This design was run with modified .lib files in place of the original ASAP7 PDK's. Gate delays, capacitances and power were changed (see the excerpt below), so these are not the results of the original ASAP7. The PDK's .lef, .gds and wire RC files are unchanged.

File: config.mk
export PLATFORM = asap7
export DESIGN_NAME = wb_pipe_stage
export DESIGN_NICKNAME = d
export VERILOG_FILES = /design/src/rtl/wb_pipe_pkg.sv /design/src/rtl/pipe_skid_reg.sv /design/src/rtl/wb_pipe_stage.sv
export SDC_FILE = /design/constraint.sdc
export NUM_CORES = 1
export LEC_CHECK = 0
export BUFFER_PORTS_ARGS = -buffer_cell BUFx4_ASAP7_75t_R
export CORE_MARGIN = 1
export CORE_UTILIZATION = 46
export CORNER = TC
export CTS_CLUSTER_SIZE = 20
export DETAILED_ROUTE_END_ITERATION = 16
export HOLD_SLACK_MARGIN = 3.0
export PLACE_DENSITY = 0.74
export SYNTH_ARGS = -nofsm -noshare
export SYNTH_HDL_FRONTEND = slang
export SYNTH_SLANG_ARGS = --single-unit
export TC_NLDM_LIB_FILES = /design/modified/asap7sc7p5t_AO_RVT_TT_nldm_211120.lib /design/modified/asap7sc7p5t_INVBUF_RVT_TT_nldm_220122.lib /design/modified/asap7sc7p5t_OA_RVT_TT_nldm_211120.lib /design/modified/asap7sc7p5t_SIMPLE_RVT_TT_nldm_211120.lib /design/modified/asap7sc7p5t_SEQ_RVT_TT_nldm_220123.lib
File: constraint.sdc
# times in ps, capacitances in fF
create_clock -name clk -period 309 [get_ports clk]
set_input_delay 15.45 -clock clk [delete_from_list [all_inputs] [get_ports clk]]
set_output_delay 15.45 -clock clk [all_outputs]
set_load 1 [all_outputs]
File: src/rtl/wb_pipe_pkg.sv
// Shared types for the MEM->WB boundary: payload layout and writeback data select.
package wb_pipe_pkg;

  localparam int unsigned DATA_W = 32;
  localparam int unsigned RA_W   = 5;

  typedef struct packed {
    logic [DATA_W-1:0] alu_res;
    logic [DATA_W-1:0] dm_q;
    logic              rf_d_sel;
    logic              rf_we;
    logic [RA_W-1:0]   rd;
  } wb_payload_t;

  localparam int unsigned PAYLOAD_W = $bits(wb_payload_t);

  // Writeback data mux: load data when rf_d_sel is set, otherwise the ALU result.
  function automatic logic [DATA_W-1:0] wb_sel(input wb_payload_t p);
    return p.rf_d_sel ? p.dm_q : p.alu_res;
  endfunction

endpackage

File: src/rtl/pipe_skid_reg.sv
// Generic two-entry skid register: main entry drives the output, skid entry absorbs
// one payload when the consumer stalls so that in_ready never depends on out_ready.
module pipe_skid_reg #(
  parameter int unsigned W = 8
) (
  input  logic         clk,
  input  logic         rst,
  input  logic         flush,
  input  logic         in_valid,
  output logic         in_ready,
  input  logic [W-1:0] in_data,
  output logic         out_valid,
  input  logic         out_ready,
  output logic [W-1:0] out_data
);

  logic         main_v;
  logic         skid_v;
  logic [W-1:0] main_d;
  logic [W-1:0] skid_d;
  logic         main_free;
  logic         accept;

  assign main_free = !main_v || out_ready;
  assign accept    = in_valid && !skid_v;

  // Skid refills main before any new input is taken, which keeps ordering intact.
  always_ff @(posedge clk) begin
    if (rst) begin
      main_v <= 1'b0;
      skid_v <= 1'b0;
      main_d <= '0;
      skid_d <= '0;
    end else if (flush) begin
      main_v <= 1'b0;
      skid_v <= 1'b0;
    end else if (main_free) begin
      if (skid_v) begin
        main_d <= skid_d;
        main_v <= 1'b1;
        skid_v <= 1'b0;
      end else begin
        if (accept) main_d <= in_data;
        main_v <= accept;
      end
    end else if (accept) begin
      skid_d <= in_data;
      skid_v <= 1'b1;
    end
  end

  assign in_ready  = !skid_v;
  assign out_valid = main_v;
  assign out_data  = main_d;

endmodule

File: src/rtl/wb_pipe_stage.sv
// MEM->WB pipeline boundary with handshake, skid buffer, flush, data select and forwarding.
// Optional WB_PIPE_STATS_EN adds saturating stall/bubble counters.
module wb_pipe_stage
  import wb_pipe_pkg::wb_payload_t;
  import wb_pipe_pkg::wb_sel;
  import wb_pipe_pkg::PAYLOAD_W;
#(
  parameter int unsigned DATA_W = wb_pipe_pkg::DATA_W,
  parameter int unsigned RA_W   = wb_pipe_pkg::RA_W
) (
  input  logic              clk,
  input  logic              rst,
  input  logic              FLUSH,
  input  logic              MEM_VALID,
  output logic              MEM_READY,
  input  logic [DATA_W-1:0] MEM_ALU_RES,
  input  logic [DATA_W-1:0] MEM_DM_Q,
  input  logic              MEM_RF_D_SEL,
  input  logic              MEM_RF_WE,
  input  logic [RA_W-1:0]   MEM_RD,
  output logic              WB_VALID,
  input  logic              WB_READY,
  output logic [DATA_W-1:0] WB_ALU_RES,
  output logic [DATA_W-1:0] WB_DM_Q,
  output logic              WB_RF_D_SEL,
  output logic              WB_RF_WE,
  output logic [RA_W-1:0]   WB_RD,
  output logic [DATA_W-1:0] WB_RF_D,
  output logic              FWD_VALID,
  output logic [RA_W-1:0]   FWD_RD,
  output logic [DATA_W-1:0] FWD_D
`ifdef WB_PIPE_STATS_EN
  ,
  output logic [15:0]       STALL_CNT,
  output logic [15:0]       BUBBLE_CNT
`endif
);

  wb_payload_t in_pl;
  wb_payload_t out_pl;

  always_comb begin
    in_pl          = '0;
    in_pl.alu_res  = MEM_ALU_RES;
    in_pl.dm_q     = MEM_DM_Q;
    in_pl.rf_d_sel = MEM_RF_D_SEL;
    in_pl.rf_we    = MEM_RF_WE;
    in_pl.rd       = MEM_RD;
  end

  pipe_skid_reg #(
    .W (PAYLOAD_W)
  ) u_skid (
    .clk       (clk),
    .rst       (rst),
    .flush     (FLUSH),
    .in_valid  (MEM_VALID),
    .in_ready  (MEM_READY),
    .in_data   (in_pl),
    .out_valid (WB_VALID),
    .out_ready (WB_READY),
    .out_data  (out_pl)
  );

  assign WB_ALU_RES  = out_pl.alu_res;
  assign WB_DM_Q     = out_pl.dm_q;
  assign WB_RF_D_SEL = out_pl.rf_d_sel;
  assign WB_RD       = out_pl.rd;
  assign WB_RF_D     = wb_sel(out_pl);

  // Stale payload after a flush is masked by the valid bit.
  assign WB_RF_WE  = WB_VALID && out_pl.rf_we;
  assign FWD_VALID = WB_RF_WE && (out_pl.rd != '0);
  assign FWD_RD    = out_pl.rd;
  assign FWD_D     = WB_RF_D;

`ifdef WB_PIPE_STATS_EN
  logic stall;
  logic bubble;

  assign stall  = WB_VALID && !WB_READY;
  assign bubble = !WB_VALID;

  // Saturating counters; FLUSH deliberately leaves them alone.
  always_ff @(posedge clk) begin
    if (rst) begin
      STALL_CNT  <= 16'd0;
      BUBBLE_CNT <= 16'd0;
    end else begin
      if (stall && (STALL_CNT != 16'hFFFF))   STALL_CNT  <= STALL_CNT + 16'd1;
      if (bubble && (BUBBLE_CNT != 16'hFFFF)) BUBBLE_CNT <= BUBBLE_CNT + 16'd1;
    end
  end
`endif

endmodule

File: asap7_excerpts/config.mk
# Some lines of asap7/config.mk
# A value set with ?= is a default, which the design's own settings replace.
export DONT_USE_CELLS          = *x1p*_ASAP7* *xp*_ASAP7*
export DONT_USE_CELLS          += SDF* ICG*
export IO_PLACER_H             ?= M4
export IO_PLACER_V             ?= M5
export PLACE_DENSITY ?= 0.60
export MIN_ROUTING_LAYER       ?= M2
export MIN_CLK_ROUTING_LAYER   ?= M4
export MAX_ROUTING_LAYER       ?= M7
File: asap7_excerpts/tech.lef
# Some lines of asap7/lef/asap7_tech_1x_201209.lef
LAYER M2
  TYPE ROUTING ;
  DIRECTION HORIZONTAL ;
  WIDTH 0.018 ;
  PITCH 0.045 0.036 ;
END M2
LAYER M3
  TYPE ROUTING ;
  DIRECTION VERTICAL ;
  PITCH 0.036 ;
  WIDTH 0.018 ;
END M3
LAYER M4
  TYPE ROUTING ;
  DIRECTION HORIZONTAL ;
  PITCH 0.048 ;
  WIDTH 0.024 ;
END M4
LAYER M5
  TYPE ROUTING ;
  DIRECTION VERTICAL ;
  PITCH 0.048 ;
  WIDTH 0.024 ;
END M5
LAYER M6
  TYPE ROUTING ;
  DIRECTION HORIZONTAL ;
  PITCH 0.064 ;
  WIDTH 0.032 ;
END M6
LAYER M7
  TYPE ROUTING ;
  DIRECTION VERTICAL ;
  PITCH 0.064 ;
  WIDTH 0.032 ;
  TYPE ROUTING ;
  DIRECTION VERTICAL ;
END M7
# Some lines of asap7/lef/asap7sc7p5t_28_R_1x_220121a.lef
SITE asap7sc7p5t
  CLASS CORE ;
  SIZE 0.054 BY 0.270 ;
END asap7sc7p5t
File: asap7_excerpts/setRC.tcl
# Some lines of asap7/setRC.tcl
# kohm/um and fF/um, for estimates until the routed wires are extracted.
set_layer_rc -layer M2 -resistance 4.62311E-02 -capacitance 1.84542E-01
set_layer_rc -layer M3 -resistance 3.63251E-02 -capacitance 1.53955E-01
set_layer_rc -layer M4 -resistance 2.03083E-02 -capacitance 1.89434E-01
set_layer_rc -layer M5 -resistance 1.93005E-02 -capacitance 1.71593E-01
set_layer_rc -layer M6 -resistance 1.18619E-02 -capacitance 1.76146E-01
set_layer_rc -layer M7 -resistance 1.25311E-02 -capacitance 1.47030E-01
set_wire_rc -signal -resistance 3.23151E-02 -capacitance 1.73323E-01
set_wire_rc -clock -resistance 5.13971E-02 -capacitance 1.44549E-01
File: asap7_excerpts/modified/cells.lib
/* modified .lib: these are not the original PDK's values */
/* An excerpt, not the whole library; the values are the modified ones that the flow read. Cells:
   for some kinds of gate, the type with the most instances after synthesis (run 1). Some cells of
   the worst setup path after synthesis (run 1) are included. Some of that path's arcs have their
   delay table, with only the index points near the path's slews and loads. Of an arc's conditions,
   only those that set its delay on the path are kept. The other tables are samples, cut to their
   first index points. All files have the units and conditions of the first. Other cells, attributes
   and tables are omitted. */
/* /design/modified/asap7sc7p5t_AO_RVT_TT_nldm_211120.lib (modified) */
library (asap7sc7p5t_AO_RVT_TT_nldm_211120) {
  delay_model : table_lookup;
  capacitive_load_unit (1,ff);
  leakage_power_unit : "1pW";
  time_unit : "1ps";
  voltage_unit : "1V";
  input_threshold_pct_fall : 50;
  input_threshold_pct_rise : 50;
  nom_voltage : 0.7;
  output_threshold_pct_fall : 50;
  output_threshold_pct_rise : 50;
  slew_lower_threshold_pct_fall : 10;
  slew_lower_threshold_pct_rise : 10;
  slew_upper_threshold_pct_fall : 90;
  slew_upper_threshold_pct_rise : 90;
  lu_table_template (delay_template_7x7_x1) {
    variable_1 : input_net_transition;
    variable_2 : total_output_net_capacitance;
  }
  cell (AOI211x1_ASAP7_75t_R) {
    area : 0.17496;
    leakage_power () {
      value : 159.068;
    }
    pin (Y) {
      direction : output;
      function : "(!A1 * !B * !C) + (!A2 * !B * !C)";
      timing () {
        related_pin : "C";
        timing_sense : negative_unate;
        timing_type : combinational;
        when : "(!A1 * A2 * !B)";
        cell_rise (delay_template_7x7_x1) {
          index_1 ("10, 20, 40");
          index_2 ("1.44, 2.88, 5.76");
          values ( \
            "28.8106, 42.5381, 69.6346", \
            "33.5625, 47.0759, 74.2785", \
            "42.425, 57.314, 84.4313" \
          );
        }
      }
    }
    pin (A1) {
      direction : input;
      capacitance : 0.616014;
      rise_capacitance : 0.610021;
      fall_capacitance : 0.616014;
    }
    pin (A2) {
      direction : input;
      capacitance : 0.678794;
      rise_capacitance : 0.666956;
      fall_capacitance : 0.678794;
    }
    pin (B) {
      direction : input;
      capacitance : 0.660504;
      rise_capacitance : 0.650222;
      fall_capacitance : 0.660504;
    }
    pin (C) {
      direction : input;
      capacitance : 0.723143;
      rise_capacitance : 0.723143;
      fall_capacitance : 0.722633;
    }
  }
}
/* /design/modified/asap7sc7p5t_INVBUF_RVT_TT_nldm_220122.lib (modified) */
library (asap7sc7p5t_INVBUF_RVT_TT_nldm_211120) {
  lu_table_template (delay_template_7x7_x1) {
    variable_1 : input_net_transition;
    variable_2 : total_output_net_capacitance;
  }
  power_lut_template (power_template_7x7_x1) {
    variable_1 : input_transition_time;
    variable_2 : total_output_net_capacitance;
  }
  cell (BUFx2_ASAP7_75t_R) {
    area : 0.0729;
    leakage_power () {
      value : 317.873;
    }
    pin (Y) {
      direction : output;
      function : "A";
      internal_power () {
        related_pin : "A";
        rise_power (power_template_7x7_x1) {
          index_1 ("5, 10");
          index_2 ("1.44, 2.88");
          values ( \
            "0.218979, 0.229451", \
            "0.214386, 0.223989" \
          );
        }
      }
    }
    pin (A) {
      direction : input;
      capacitance : 0.518251;
      rise_capacitance : 0.518251;
      fall_capacitance : 0.518203;
    }
  }
  cell (BUFx6f_ASAP7_75t_R) {
    area : 0.1458;
    pin (Y) {
      direction : output;
      function : "A";
      timing () {
        related_pin : "A";
        timing_sense : positive_unate;
        timing_type : combinational;
        cell_rise (delay_template_7x7_x1) {
          index_1 ("20, 40, 80, 160");
          index_2 ("2.88, 5.76, 11.52");
          values ( \
            "20.7118, 23.2388, 27.6918", \
            "25.9458, 28.5502, 33.0521", \
            "33.0827, 35.8093, 40.3895", \
            "42.4467, 45.4669, 50.2803" \
          );
        }
      }
    }
    pin (A) {
      direction : input;
      capacitance : 1.16678;
      rise_capacitance : 1.16564;
      fall_capacitance : 1.16678;
    }
  }
  cell (INVx1_ASAP7_75t_R) {
    area : 0.04374;
    leakage_power () {
      value : 121.246;
    }
    pin (Y) {
      direction : output;
      function : "!A";
      timing () {
        related_pin : "A";
        timing_sense : negative_unate;
        timing_type : combinational;
        cell_rise (delay_template_7x7_x1) {
          index_1 ("5, 10, 20");
          index_2 ("0.72, 1.44, 2.88");
          values ( \
            "7.52879, 10.727, 16.9773", \
            "9.4823, 12.6613, 18.8711", \
            "12.6366, 16.6428, 23.0694" \
          );
        }
      }
    }
    pin (A) {
      direction : input;
      capacitance : 0.607529;
      rise_capacitance : 0.607529;
      fall_capacitance : 0.607254;
    }
  }
}
/* /design/modified/asap7sc7p5t_OA_RVT_TT_nldm_211120.lib (modified) */
library (asap7sc7p5t_OA_RVT_TT_nldm_211120) {
  lu_table_template (delay_template_7x7_x1) {
    variable_1 : input_net_transition;
    variable_2 : total_output_net_capacitance;
  }
  power_lut_template (power_template_7x7_x1) {
    variable_1 : input_transition_time;
    variable_2 : total_output_net_capacitance;
  }
  cell (OA211x2_ASAP7_75t_R) {
    area : 0.11664;
    leakage_power () {
      value : 372.348;
    }
    pin (Y) {
      direction : output;
      function : "(A1 * B * C) + (A2 * B * C)";
      timing () {
        related_pin : "B";
        timing_sense : positive_unate;
        timing_type : combinational;
        when : "(A1 * !A2 * C)";
        cell_rise (delay_template_7x7_x1) {
          index_1 ("5, 10, 20");
          index_2 ("1.44, 2.88, 5.76");
          values ( \
            "36.5592, 42.1982, 51.6075", \
            "38.2971, 43.9302, 53.3446", \
            "41.5499, 47.1803, 56.5855" \
          );
        }
      }
      internal_power () {
        related_pin : "C";
        when : "(!A1 * A2 * B)";
        rise_power (power_template_7x7_x1) {
          index_1 ("5, 10, 20");
          index_2 ("1.44, 2.88, 5.76");
          values ( \
            "0.195223, 0.201635, 0.209828", \
            "0.193178, 0.199735, 0.208491", \
            "0.191722, 0.197776, 0.206005" \
          );
        }
      }
    }
    pin (A1) {
      direction : input;
      capacitance : 0.429521;
      rise_capacitance : 0.425148;
      fall_capacitance : 0.429521;
    }
    pin (A2) {
      direction : input;
      capacitance : 0.454879;
      rise_capacitance : 0.454653;
      fall_capacitance : 0.454879;
    }
    pin (B) {
      direction : input;
      capacitance : 0.346555;
      rise_capacitance : 0.346555;
      fall_capacitance : 0.341043;
    }
    pin (C) {
      direction : input;
      capacitance : 0.35592;
      rise_capacitance : 0.35592;
      fall_capacitance : 0.348353;
    }
  }
  cell (OA21x2_ASAP7_75t_R) {
    area : 0.10206;
    pin (Y) {
      direction : output;
      function : "(A1 * B) + (A2 * B)";
      timing () {
        related_pin : "A2";
        timing_sense : positive_unate;
        timing_type : combinational;
        cell_rise (delay_template_7x7_x1) {
          index_1 ("10, 20, 40");
          index_2 ("1.44, 2.88, 5.76");
          values ( \
            "29.8641, 34.8605, 43.5101", \
            "34.1108, 39.1529, 47.7941", \
            "41.4227, 46.5339, 55.2393" \
          );
        }
      }
    }
    pin (A1) {
      direction : input;
      capacitance : 0.488122;
      rise_capacitance : 0.481488;
      fall_capacitance : 0.488122;
    }
    pin (A2) {
      direction : input;
      capacitance : 0.514704;
      rise_capacitance : 0.513853;
      fall_capacitance : 0.514704;
    }
    pin (B) {
      direction : input;
      capacitance : 0.503936;
      rise_capacitance : 0.503936;
      fall_capacitance : 0.497298;
    }
  }
}
/* /design/modified/asap7sc7p5t_SIMPLE_RVT_TT_nldm_211120.lib (modified) */
library (asap7sc7p5t_SIMPLE_RVT_TT_nldm_211120) {
  lu_table_template (delay_template_7x7_x1) {
    variable_1 : input_net_transition;
    variable_2 : total_output_net_capacitance;
  }
  cell (AND5x1_ASAP7_75t_R) {
    area : 0.11664;
    leakage_power () {
      value : 121.743;
    }
    pin (Y) {
      direction : output;
      function : "(A * B * C * D * E)";
      timing () {
        related_pin : "A";
        timing_sense : positive_unate;
        timing_type : combinational;
        cell_rise (delay_template_7x7_x1) {
          index_1 ("5, 10, 20");
          index_2 ("5.76, 11.52");
          values ( \
            "87.0011, 124.182", \
            "88.7548, 125.914", \
            "92.4009, 129.612" \
          );
        }
      }
    }
    pin (A) {
      direction : input;
      capacitance : 0.505145;
      rise_capacitance : 0.503272;
      fall_capacitance : 0.505145;
    }
    pin (B) {
      direction : input;
      capacitance : 0.458309;
      rise_capacitance : 0.458309;
      fall_capacitance : 0.44784;
    }
    pin (C) {
      direction : input;
      capacitance : 0.457399;
      rise_capacitance : 0.457399;
      fall_capacitance : 0.445788;
    }
    pin (D) {
      direction : input;
      capacitance : 0.45881;
      rise_capacitance : 0.45881;
      fall_capacitance : 0.446162;
    }
    pin (E) {
      direction : input;
      capacitance : 0.494924;
      rise_capacitance : 0.494924;
      fall_capacitance : 0.481293;
    }
  }
  cell (NAND2x1_ASAP7_75t_R) {
    area : 0.08748;
    leakage_power () {
      value : 125.905;
    }
    pin (Y) {
      direction : output;
      function : "(!A) + (!B)";
      timing () {
        related_pin : "A";
        timing_sense : negative_unate;
        timing_type : combinational;
        cell_rise (delay_template_7x7_x1) {
          index_1 ("5, 10, 20");
          index_2 ("0.72, 1.44");
          values ( \
            "14.3204, 18.411", \
            "16.6876, 20.9125", \
            "21.736, 25.8812" \
          );
        }
      }
    }
    pin (A) {
      direction : input;
      capacitance : 0.752539;
      rise_capacitance : 0.752539;
      fall_capacitance : 0.725018;
    }
    pin (B) {
      direction : input;
      capacitance : 0.752652;
      rise_capacitance : 0.751521;
      fall_capacitance : 0.752652;
    }
  }
  cell (NOR2x1_ASAP7_75t_R) {
    area : 0.08748;
    leakage_power () {
      value : 96.8341;
    }
    pin (Y) {
      direction : output;
      function : "(!A * !B)";
    }
    pin (A) {
      direction : input;
      capacitance : 0.971319;
      rise_capacitance : 0.934831;
      fall_capacitance : 0.971319;
    }
    pin (B) {
      direction : input;
      capacitance : 0.986665;
      rise_capacitance : 0.986665;
      fall_capacitance : 0.984269;
    }
  }
  cell (NOR2x2_ASAP7_75t_R) {
    area : 0.1458;
    pin (Y) {
      direction : output;
      function : "(!A * !B)";
      timing () {
        related_pin : "A";
        timing_sense : negative_unate;
        timing_type : combinational;
        cell_fall (delay_template_7x7_x1) {
          index_1 ("20, 40, 80");
          index_2 ("1.44, 2.88");
          values ( \
            "22.6895, 27.4314", \
            "30.1485, 36.5902", \
            "40.5543, 48.8694" \
          );
        }
      }
    }
    pin (A) {
      direction : input;
      capacitance : 1.87287;
      rise_capacitance : 1.80676;
      fall_capacitance : 1.87287;
    }
    pin (B) {
      direction : input;
      capacitance : 1.98931;
      rise_capacitance : 1.98931;
      fall_capacitance : 1.98221;
    }
  }
  cell (OR5x1_ASAP7_75t_R) {
    area : 0.11664;
    leakage_power () {
      value : 166.704;
    }
    pin (Y) {
      direction : output;
      function : "(A) + (B) + (C) + (D) + (E)";
      timing () {
        related_pin : "A";
        timing_sense : positive_unate;
        timing_type : combinational;
        cell_rise (delay_template_7x7_x1) {
          index_1 ("5, 10, 20");
          index_2 ("0.72, 1.44, 2.88");
          values ( \
            "16.3759, 19.5802, 25.4652", \
            "18.0902, 21.2692, 27.1368", \
            "21.3667, 24.5219, 30.3681" \
          );
        }
      }
    }
    pin (A) {
      direction : input;
      capacitance : 0.495995;
      rise_capacitance : 0.495995;
      fall_capacitance : 0.494685;
    }
    pin (B) {
      direction : input;
      capacitance : 0.45088;
      rise_capacitance : 0.43983;
      fall_capacitance : 0.45088;
    }
    pin (C) {
      direction : input;
      capacitance : 0.449286;
      rise_capacitance : 0.437918;
      fall_capacitance : 0.449286;
    }
    pin (D) {
      direction : input;
      capacitance : 0.449891;
      rise_capacitance : 0.438759;
      fall_capacitance : 0.449891;
    }
    pin (E) {
      direction : input;
      capacitance : 0.485706;
      rise_capacitance : 0.473769;
      fall_capacitance : 0.485706;
    }
  }
}
/* /design/modified/asap7sc7p5t_SEQ_RVT_TT_nldm_220123.lib (modified) */
library (asap7sc7p5t_SEQ_RVT_TT_nldm_220123) {
  lu_table_template (delay_template_7x7) {
    variable_1 : input_net_transition;
    variable_2 : total_output_net_capacitance;
  }
  power_lut_template (passive_power_template_7x1) {
    variable_1 : input_transition_time;
  }
  cell (DFFHQNx1_ASAP7_75t_R) {
    area : 0.2916;
    leakage_power () {
      value : 549.071;
    }
    pin (QN) {
      direction : output;
      function : "IQN";
      timing () {
        related_pin : "CLK";
        timing_sense : non_unate;
        timing_type : rising_edge;
        cell_rise (delay_template_7x7) {
          index_1 ("5, 10");
          index_2 ("2.88, 5.76");
          values ( \
            "57.3071, 70.0824", \
            "58.9707, 71.7443" \
          );
        }
      }
    }
    pin (CLK) {
      direction : input;
      capacitance : 0.398778;
      rise_capacitance : 0.398552;
      fall_capacitance : 0.398778;
      internal_power () {
        when : "(!D * !QN)";
        fall_power (passive_power_template_7x1) {
          index_1 ("5, 10, 20");
          values ( \
            "0.723035, 0.71871, 0.711278" \
          );
        }
      }
    }
    pin (D) {
      direction : input;
      capacitance : 0.46941;
      rise_capacitance : 0.46941;
      fall_capacitance : 0.466793;
    }
    ff (IQN,IQNN) {
      clocked_on : "CLK";
      next_state : "!D";
    }
  }
}
Results with the modified .lib:
---- Word-level counts from Yosys, hierarchy flattened ----
Cells that the tools add are included.
word-level totals
  bits in registers ....................... 144
  word-level logic and storage cells ...... 22
cells by class
  bitwise gates (word level) .............. 2
  reductions and logical operators ........ 12
  muxes and demuxes ....................... 4
operators with widths
  cell               number
  $mux 71            2
  $mux 32            1
  $reduce_and 3->1   2
  $reduce_bool 5->1  1
  $logic_and 1x1->1  3
  $reduce_or 3->1    1
  $logic_not 1->1    2
  $not 1->1          2
  $reduce_bool 2->1  1
  $reduce_or 2->1    1
  $logic_or 1x1->1   1
  $mux 1             1

---- Depth between registers and ports, before layout ----
Gate-level depths: netlist (run 1).
  depth in word-level cells ............... 4
  gate-level depth with buffers ........... 8

---- Cells and area by module ----
From an unflattened synthesis (run 1), not the netlist that was laid out.
unflattened totals
  cells, all modules ...................... 927
  area total of the unflattened synthesis .. 111.216 um^2
by module, submodules not included
  module         area each (um^2)  instances  sequential area each (um^2)  cells each
  pipe_skid_reg  99.144            1          41.990                       784
  wb_pipe_stage  12.072            1          0.000                        143

---- Worst setup path after synthesis (run 1) ----
No wires, ideal clock.
  kind .................................... register to register
  start ................................... register u_skid.main_v, in the netlist u_skid.out_valid
  end ..................................... register u_skid.main_d[51], in the netlist u_skid.out_data[51]
  clock period less this slack ............ 310.1 ps
  data arrival time ....................... 290.6 ps
  slack ................................... -1.1 ps
  required time ........................... 289.6 ps
  cell stages (with the launch flop) ...... 7
  setup time .............................. 19.4 ps
  cells stage by stage .................... DFFHQNx1 > NOR2x2 > AOI211x1 > BUFx6f > BUFx6f > OA211x2 > OA21x2
on the way
  cells in the longest elaborated chain, start to end .. 3
ends and longest elaborated chain
  item                        line                 RTL
  start, declared             pipe_skid_reg.sv:17  logic main_v;
  start signal, assigned      pipe_skid_reg.sv:44  main_v <= accept;
  $logic_not 1->1             pipe_skid_reg.sv:24  assign main_free = !main_v || out_ready;
  $logic_or 1x1->1            pipe_skid_reg.sv:24
  $reduce_and 3->1 (no line)  n/a
  end signal, assigned        pipe_skid_reg.sv:39  main_d <= skid_d;
  end signal, assigned        pipe_skid_reg.sv:43  if (accept) main_d <= in_data;
  end, declared               pipe_skid_reg.sv:19  logic [W-1:0] main_d;
Every way passes these cells.
A chain may end at the register's enable or synchronous reset.

---- Worst setup path after layout (run 1) ----
  start ................................... register u_skid.skid_v
  end ..................................... register u_skid.main_d[36], in the netlist u_skid.out_data[36]
on the way
  cells in the longest elaborated chain, start to end .. 4
  elaborated cells on any way between the ends .. 5
  those cells by class .................... mux: 1; reduce/logical: 4
ends and longest elaborated chain
  item                         line                 RTL
  start, declared              pipe_skid_reg.sv:18  logic skid_v;
  start signal, assigned       pipe_skid_reg.sv:31  skid_v <= 1'b0;
  start signal, assigned       pipe_skid_reg.sv:36  skid_v <= 1'b0;
  start signal, assigned       pipe_skid_reg.sv:41  skid_v <= 1'b0;
  $logic_not 1->1              pipe_skid_reg.sv:25  assign accept = in_valid && !skid_v;
  $logic_and 1x1->1            pipe_skid_reg.sv:25
  $reduce_bool 2->1 (no line)  n/a
  $reduce_and 3->1 (no line)   n/a
Parallel ways exist; a longest one is shown, timed or not.

---- The excerpt's cells in the synthesized netlist (run 1) ----
cells by type
  cell type                     number  total area (um^2)
  BUFx2                         234     17.059
  NAND2x1                       175     15.309
  DFFHQNx1                      144     41.990
  OA211x2                       142     16.563
  OA21x2                        104     10.614
  NOR2x1                        73      6.386
  INVx1                         73      3.193
  BUFx6f                        9       1.312
  AOI211x1                      1       0.175
  NOR2x2                        1       0.146
  AND5x1                        1       0.117
  OR5x1                         1       0.117
  types not in the excerpt (4)  6       0.467
  total                         964     113.447

---- Worst setup path after synthesis (run 1), arc by arc ----
No wires, ideal clock.
start of the path
  kind .................................... register to register
  launch clock arrival .................... 0.0 ps
arc by arc
  cell type  timing arc  edge in and out  input transition (ps)  fanout  load (fF)  cell delay (ps)
  DFFHQNx1   CLK to QN   rise to rise     0.0                    5       4.41       62.4
  NOR2x2     A to Y      rise to fall     47.7                   3       1.79       33.8
  AOI211x1   C to Y      fall to rise     33.5                   7       4.28       67.1
  BUFx6f     A to Y      rise to rise     105.9                  10      10.02      42.4
  BUFx6f     A to Y      rise to rise     22.6                   10      3.47       21.9
  OA211x2    B to Y      rise to rise     10.3                   1       0.51       34.8
  OA21x2     A2 to Y     rise to rise     14.1                   1       0.47       28.2
at the end point
  data arrival time ....................... 290.6 ps
  required time ........................... 289.6 ps
  slack ................................... -1.1 ps

Results with the modified .lib:
==> results.txt, run 1 <==
----------------------------------------------------
[Run status]
  Violated checks ... negative setup slack
  Run status ... finished, violations left

[GRT]
  Pin count of the biggest net entering global routing ... around 140
  Tot GR Track Use ... 8.83%
  Global-route wire length before repair ... 3.72 mm
  Overall overflow remaining after global route ... 0
  Via count of the first global-routing pass ... 7,841

[Finish]
  Area occupied by multi-input gates ... 50.8 sq um
  Filler cell count in the final layout ... 1,191
  Area taken by flip-flops and latches ... 42.0 sq um
  Antenna fix cells ... 0
  Fin nets ... 1,224
  Fraction of final layout cells sized beyond drive strength 1 ... 61.5%
  Area growth from synthesis to final layout ... 27.9%
  Finished layout cell area ... 145 sq um

[Yosys]
  Synth warnings ... 1
  Gate count after technology mapping ... 964
  Post-synthesis cell type count ... 16
  Sequential share of the synthesized area ... 37.0%
  Syn nets ... 1,040
  Post-synthesis average cell area ... between 0.1 and 0.15 sq um
  Post-synthesis instance area ... 113 sq um
  Flip-flop and latch count after synthesis ... 144

[Timing]
  Skew final ... 5.37 ps
  Worst path setup slack after routing ... -5.81 ps
  Setup repair after global routing missed its margin ... yes
  Transition time at the pin with the least slew margin ... 175 ps
  Peak Freq ... 3180 MHz
  Time the worst path needs with I/O delays and setup ... 315 ps
  Number of max-slew violations in the final report ... 0
  Endpoints failing setup ... 20
  Max-Slew Margin vs Limit ... 45.4%
  Endpoints failing hold ... 0
  Post-Route Setup TNS ... -46.6 ps
  Final critical-path share of the clock period ... 102%

[Setup path]
  Worst Reg-to-Reg Cells ... 5
  Crit path launch type ... flip-flop
  Largest stage delay on the critical path ... 68 ps
  CP Data Required Time ... about 380 ps
  Depth of the critical timing path with buffers and inverters included ... 5
  Cell breakdown of the critical path ... INVx4, BUFx24, NAND2x1, OA211x2, OA21x2
  Arrival time at the worst endpoint ... roughly 390 ps
  Kind of capture point of the worst setup path ... flip-flop
  Kind of cell adding the most delay to the critical path ... compound AO/OA/AOI/OAI gates
  Critical Setup Path Class ... flip-flop to flip-flop
  Critical path fanouts, max ... roughly 140
  Master of the slowest instance on the critical path ... DFFHQNx1
  WP buf/inv ... 2

[Placement]
  Post-Place Worst Slack ... 10.1 ps
  Global placer's final weighted congestion ... between 0.5 and 0.6
  Count of port buffers added during placement ... 218
  Cell area after placement ... 124 sq um
  Total half-perimeter wirelength after legalization and detailed placement ... 1.52 mm

[Floorplanning]
  Area of the core region ... 241 sq um
  Die width ... between 15 and 20 um
  Num rows ... 57
  Initial Utilization ... 47.1%
  Die span in y ... 17.7 um
  Number of placed I/O pins ... between 200 and 250
  Die Area ... 313 sq um

[Detailed routing]
  M2 Wirelength ... 944 um
  DRC violations left ... 0
  Detailed router's first-iteration violation count ... 157
  Average routed wire per standard cell ... 1.93 um
  Number of nets still failing antenna checks after routing ... 0
  Top routing layer in use ... M5
  Number of vias after detailed routing ... roughly 8,300
  Number of detailed-routing iterations run before antenna repair ... 4
  Detail-routed via count per cell ... 6.53
  Final WL ... 2.46 mm
  M4 WL ... 234 um
  Amount of wire on M3 after detailed routing ... approximately 1.2 mm

[Clock tree]
  CTS tree ... done
  Clk slew on worst S/H paths ... around 16 ps
  Sinks on Clock Net ... ~140
  Number of clock buffers inserted by TritonCTS ... 17
  Clock tree buffer depth ... 2
  Clock latency on the worst-skew pair ... ~87 ps
  Depth of the CTS H-tree ... 4
  Clock root cell ... BUFx4

[Job]
  MaxCap Viol Count ... 0

[Power and ir drop]
  Total power divided by cell area ... about 11,000 nW/um^2
  Leakage ... 356 nW
  Highest ir drop seen on vdd ... a little under 6000 uV

[Min path]
  Hold depth ... 3
  Type of the most critical hold path ... input port to flip-flop

----------------------------------------------------
==> power by group <==
part / internal, W / switching, W
logic: 0.000205 / 0.0000898
registers: 0.000728 / 0.0000164
clock network: 0.000386 / 0.000209
==> metal layers <==
metal / vias to the layer above / GRT usage [%]
M1: 3349 / -
M2: 4388 / 19.7
M3: 485 / 17.2
M4: 107 / 3.33
M5: 0 / 3.08
M6: 0 / 0
M7: - / 0
==> flip-flops by register name (all words and copies together) (netlist names) <==
name and cells:
u_skid.skid_v 1, u_skid.out_valid 1, u_skid.skid_d 71, u_skid.out_data 71
==> path summary, 6_finish.rpt <==
path                                             to                 from  slack, ps
worst max-delay path            u_skid.out_data[36]        u_skid.skid_v         -6
worst min-delay path            u_skid.out_data[68]                  rst          8
worst max register to register  u_skid.out_data[36]        u_skid.skid_v         -6
worst min register to register  u_skid.out_data[26]  u_skid.out_data[26]         93
==> synthesized netlist by cell type <==
| master | number | area, sq um |
|---|---|---|
| AND3x1 | 1 | 0.0875 |
| AND5x1 | 1 | 0.117 |
| AOI211x1 | 1 | 0.175 |
| BUFx2 | 234 | 17.1 |
| BUFx3 | 2 | 0.175 |
| BUFx6f | 9 | 1.31 |
| DFFHQNx1 | 144 | 42.0 |
| INVx1 | 73 | 3.19 |
| INVx2 | 2 | 0.117 |
| NAND2x1 | 175 | 15.3 |
| NOR2x1 | 73 | 6.39 |
| NOR2x2 | 1 | 0.146 |
| OA211x2 | 142 | 16.6 |
| OA21x2 | 104 | 10.6 |
| OR3x1 | 1 | 0.0875 |
| OR5x1 | 1 | 0.117 |
==> layout make-up <==
class / count / area share [%]
Clock buffer: 23 / 3.03
Clock inverter: 9 / 0.533
Inverter: 75 / 2.32
Multi-Input combinational cell: 500 / 35.0
Sequential cell: 144 / 28.9
Tap cell: 114 / 2.29
Timing Repair Buffer: 410 / 27.8
==> kinds of logic (layout without fill, tap and decap cells) <==
kind of cell	count (synthesis)	in the layout	synth area share (%)
and+or+nand+nor	253	253	19.6
buffers and inverters	320	517	19.3
AOI/OAI and AO/OA	247	247	24.1
DFF	144	144	37.0
==> worst reg2reg max path: stages, from the launching register on <==
cell	delay [ps]
DFFHQNx1	68
INVx4	15
BUFx24	37
NAND2x1	105
OA211x2	44
OA21x2	31
==> what timing repair did <==
action | 4_1_cts | 5_1_grt
setup buffers | 0 | 12
gates resized for setup | 2 | 69
hold endpoints to repair | 73 | 0
endpoints found under the setup margin | 24 | 90
pin swaps | 0 | 22
gates cloned | 0 | 9
hold buffers | 149 | 0
==> layout by cell type (no fill, tap or decap) <==
master | synthesis | routed
BUFx4 | 0 | 209
NAND2x1 | 175 | 154
BUFx2 | 234 | 150
DFFHQNx1 | 144 | 143
OA211x2 | 142 | 142
OA21x2 | 104 | 104
NOR2x1 | 73 | 73
INVx1 | 73 | 72
BUFx6f | 9 | 23
NAND2x2 | 0 | 21
BUFx10 | 0 | 20
BUFx3 | 2 | 15
BUFx12f | 0 | 8
INVx3 | 0 | 7
BUFx8 | 0 | 2
INVx6 | 0 | 2
BUFx4f | 0 | 2
AND5x1 | 1 | 1
OR3x1 | 1 | 1
INVx4 | 0 | 1
INVx2 | 2 | 1
OR5x1 | 1 | 1
NOR2x2 | 1 | 1
AOI211x1 | 1 | 1
AND3x1 | 1 | 1
INVx5 | 0 | 1
BUFx12 | 0 | 1
BUFx24 | 0 | 1
BUFx16f | 0 | 1
BUFx5 | 0 | 1
DFFHQNx2 | 0 | 1
==> per-stage QoR <==
| stage | total power (W) | hold WS, ps | util [%] | std cells |
|---|---|---|---|---|
| floorplan | 0.000913 | 40.0 | - | 964 |
| global placement | 0.000997 | 72.1 | 51.4 | 1074 |
| detailed placement | 0.000998 | 72.2 | 51.4 | 1074 |
| CTS | 0.00161 | 3.22 | 58.1 | 1255 |
| global route | 0.00167 | 3.41 | 60.2 | 1275 |
| finish | 0.00163 | 7.89 | 60.2 | 1275 |
No activity file was read; power rests on OpenSTA's default activity.
==> inputs of run 2 (changes only) <==
--- a/config.mk
+++ b/config.mk
@@ -9,10 +9,12 @@
 export CORE_MARGIN = 1
 export CORE_UTILIZATION = 46
 export CORNER = TC
+export CTS_CLUSTER_DIAMETER = 20
 export CTS_CLUSTER_SIZE = 20
 export DETAILED_ROUTE_END_ITERATION = 16
-export HOLD_SLACK_MARGIN = 3.0
+export HOLD_SLACK_MARGIN = 12.0
 export PLACE_DENSITY = 0.74
+export SKIP_LAST_GASP = 1
 export SYNTH_ARGS = -nofsm -noshare
 export SYNTH_HDL_FRONTEND = slang
 export SYNTH_SLANG_ARGS = --single-unit
Results with the modified .lib:
==> results.txt, run 2 (synthesis gave the netlist of run 1 again) <==
----------------------------------------------------
[GRT]
  Busiest layer in global routing ... M2 (unchanged)
  Global routing usage on M3 ... 17.3% (was 17.2%)
  Tot GR Track Use ... 8.84% (was 8.83%)
  Overall overflow remaining after global route ... 0 (unchanged)
  M4 Resource Use GR ... 3.35% (was 3.33%)
  M2 track demand over resource ... 19.7% (about the same)
  Pin count of the biggest net entering global routing ... 143 (unchanged)
  Global-route wire length before repair ... 3.73 mm (was 3.72 mm)
  Via count of the first global-routing pass ... 7,851 (was 7,841)

[Detailed routing]
  Average routed wire per standard cell ... 1.92 um (was 1.93 um)
  Detail-routed via count per cell ... 6.52 (was 6.53)
  Number of nets still failing antenna checks after routing ... 0 (unchanged)
  M4 WL ... 235 um (was 234 um)
  DRC violations left ... 0 (unchanged)
  Number of detailed-routing iterations run before antenna repair ... 4 (unchanged)
  Number of vias after detailed routing ... 8,435 (was 8,329)
  M2 Wirelength ... 961 um (was 944 um)
  Final WL ... 2.49 mm (was 2.46 mm)
  Detailed router's first-iteration violation count ... 164 (was 157)
  Amount of wire on M3 after detailed routing ... 1.20 mm (was 1.18 mm)

[Clock tree]
  Clock latency on the worst-skew pair ... 87 ps (about the same)
  Clk slew on worst S/H paths ... 16 ps (about the same)
  CTS tree ... done (unchanged)
  Clock root cell ... BUFx4 (unchanged)
  Sinks on Clock Net ... 144 (unchanged)
  Clock tree buffer depth ... 2 (unchanged)
  Depth of the CTS H-tree ... 4 (unchanged)
  Number of clock buffers inserted by TritonCTS ... 17 (unchanged)

[Job]
  MaxCap Viol Count ... 0 (unchanged)

[Finish]
  Commonest non-fill, non-tap cell in the layout ... BUFx4 (unchanged)
  Fin nets ... 1,242 (was 1,224)
  Commonest cells after routing, fill and taps aside ... 209 x BUFx4, 168 x BUFx2, 155 x NAND2x1 (was 209 x BUFx4, 154 x NAND2x1, 150 x BUFx2)
  Antenna fix cells ... 0 (unchanged)
  Fraction of final layout cells sized beyond drive strength 1 ... 62.0% (was 61.5%)
  Non-filler cells in the finished layout ... 1,293 (was 1,275)
  Area growth from synthesis to final layout ... 29.0% (was 27.9%)
  Filler cell count in the final layout ... 1,184 (was 1,191)

[Placement]
  Total half-perimeter wirelength after legalization and detailed placement ... 1.52 mm (unchanged)
  Global placer's final weighted congestion ... 0.548 (unchanged)
  Count of port buffers added during placement ... 218 (unchanged)
  Cell count after placement ... 1,074 (unchanged)

[Timing]
  Final critical-path share of the clock period ... 101% (was 102%)
  Endpoints failing setup ... 19 (was 20)
  Number of max-slew violations in the final report ... 0 (unchanged)
  Max-Slew Margin vs Limit ... 52.4% (was 45.4%)
  Time the worst path needs with I/O delays and setup ... 312 ps (was 315 ps)
  Peak Freq ... 3210 MHz (was 3180 MHz)
  WHS ... 17.2 ps (was 7.89 ps)
  Worst path setup slack after routing ... -2.81 ps (was -5.81 ps)
  Endpoints failing hold ... 0 (unchanged)
  Setup repair after global routing missed its margin ... yes (unchanged)
  Transition time at the pin with the least slew margin ... 152 ps (was 175 ps)
  Skew final ... 5.78 ps (was 5.37 ps)

[Floorplanning]
  Num rows ... 57 (unchanged)
  Die Area ... 313 sq um (unchanged)
  Die span in y ... 17.7 um (unchanged)
  Number of placed I/O pins ... 219 (unchanged)
  Initial Utilization ... 47.1% (unchanged)
  Area of the core region ... 241 sq um (unchanged)
  Die width ... 17.7 um (unchanged)

[Min path]
  HP Start ... MEM_ALU_RES[24] (was rst)
  Type of the most critical hold path ... input port to flip-flop (unchanged)

[Setup path]
  Largest stage delay on the critical path ... 68 ps (about the same)
  CP Data Required Time ... 294 ps (was 381 ps)
  Cell breakdown of the critical path ... BUFx3, BUFx12f, NAND2x1, OA21x2, BUFx4 (was INVx4, BUFx24, NAND2x1, OA211x2, OA21x2)
  Kind of cell adding the most delay to the critical path ... buffers and inverters (was compound AO/OA/AOI/OAI gates)
  WP buf/inv ... 3 (was 2)
  Critical path fanouts, max ... 21 (was 142)
  Critical Setup Path Class ... flip-flop to output port (was flip-flop to flip-flop)
  Master of the slowest instance on the critical path ... DFFHQNx2 (was DFFHQNx1)
  Startpoint of the worst register-to-register path ... u_skid.skid_v (unchanged)
  Kind of capture point of the worst setup path ... output port (was flip-flop)
  Critical path startpoint ... u_skid.out_data[6] (was u_skid.skid_v)
  Crit path launch type ... flip-flop (unchanged)
  Arrival time at the worst endpoint ... 296 ps (was 386 ps)

[Power and ir drop]
  Total power divided by cell area ... 11,200 nW/um^2 (was 11,300 nW/um^2)
  Leakage ... 359 nW (was 356 nW)
  Highest ir drop seen on vdd ... 5450 uV (was 5840 uV)

[Run status]
  Violated checks ... negative setup slack (unchanged)
  Run status ... finished, violations left (unchanged)

----------------------------------------------------
[run 2: changes by cell type in the layout (fill, tap and decap cells not counted), sizes merged]
cell  before  now
BUF      433  451
[run 2: metal layers]
| metal | share of wire, % | vias up |
|---|---|---|
| M2 | 39 | 4463 |
| M6 | 0 | 0 |
| M1 | - | 3385 |
| M3 | 48 | 478 |
| M5 | 3.7 | 0 |
| M7 | 0 | - |
| M4 | 9.4 | 109 |
[run 2: where the power goes]
| part | switching [W] | internal (W) |
|---|---|---|
| sequential | 0.0000164 | 0.000728 |
| combinational | 0.0000908 | 0.000209 |
| clock | 0.000210 | 0.000386 |
| total | 0.000317 | 0.00132 |
[run 2: layout make-up]
class	instances	area [sq um]	area share, %
Sequential cell	144	42.0	28.7
Inverter	75	3.37	2.30
Clock buffer	23	4.40	3.01
Tap cell	114	3.32	2.27
Timing Repair Buffer	428	41.7	28.5
Clock inverter	9	0.773	0.528
Multi-Input combinational cell	500	50.8	34.7
[run 2: repair_timing]
item | in CTS | in global routing
endpoints found under the setup margin | 24 | 90
hold endpoints to repair | 141 | 16
gates resized for setup | 2 | 67
hold buffers | 151 | 16
cloned | 0 | 9
setup buffers | 0 | 12
pin swaps | 0 | 21
[run 2: final timing paths]
path / end / slack (ps) / cells after the start
min: u_skid.skid_d[63] / 17 / 4
max: FWD_D[22] / -3 / 5
max reg2reg: u_skid.out_data[44] / -2 / 5
min reg2reg: u_skid.out_data[18] / 93 / 2
[run 2: per-stage QoR]
stage	area [sq um]	worst slack, ps	utilization, %	power, W	setup TNS (ps)
2_1_floorplan	113	0.265	-	0.000913	0
3_3_place_gp	124	12.2	51.4	0.000997	0
3_5_place_dp	124	10.1	51.4	0.000998	0
4_1_cts	140	2.93	58.2	0.00161	0
5_1_grt	146	-16.2	60.7	0.00167	-843
6_report	146	-2.81	60.7	0.00164	-28.6
[run 2: tightest hold or removal path, stage by stage]
cell and delay, ps:
BUFx2 15, BUFx4 26, BUFx2 19, OA211x2 40
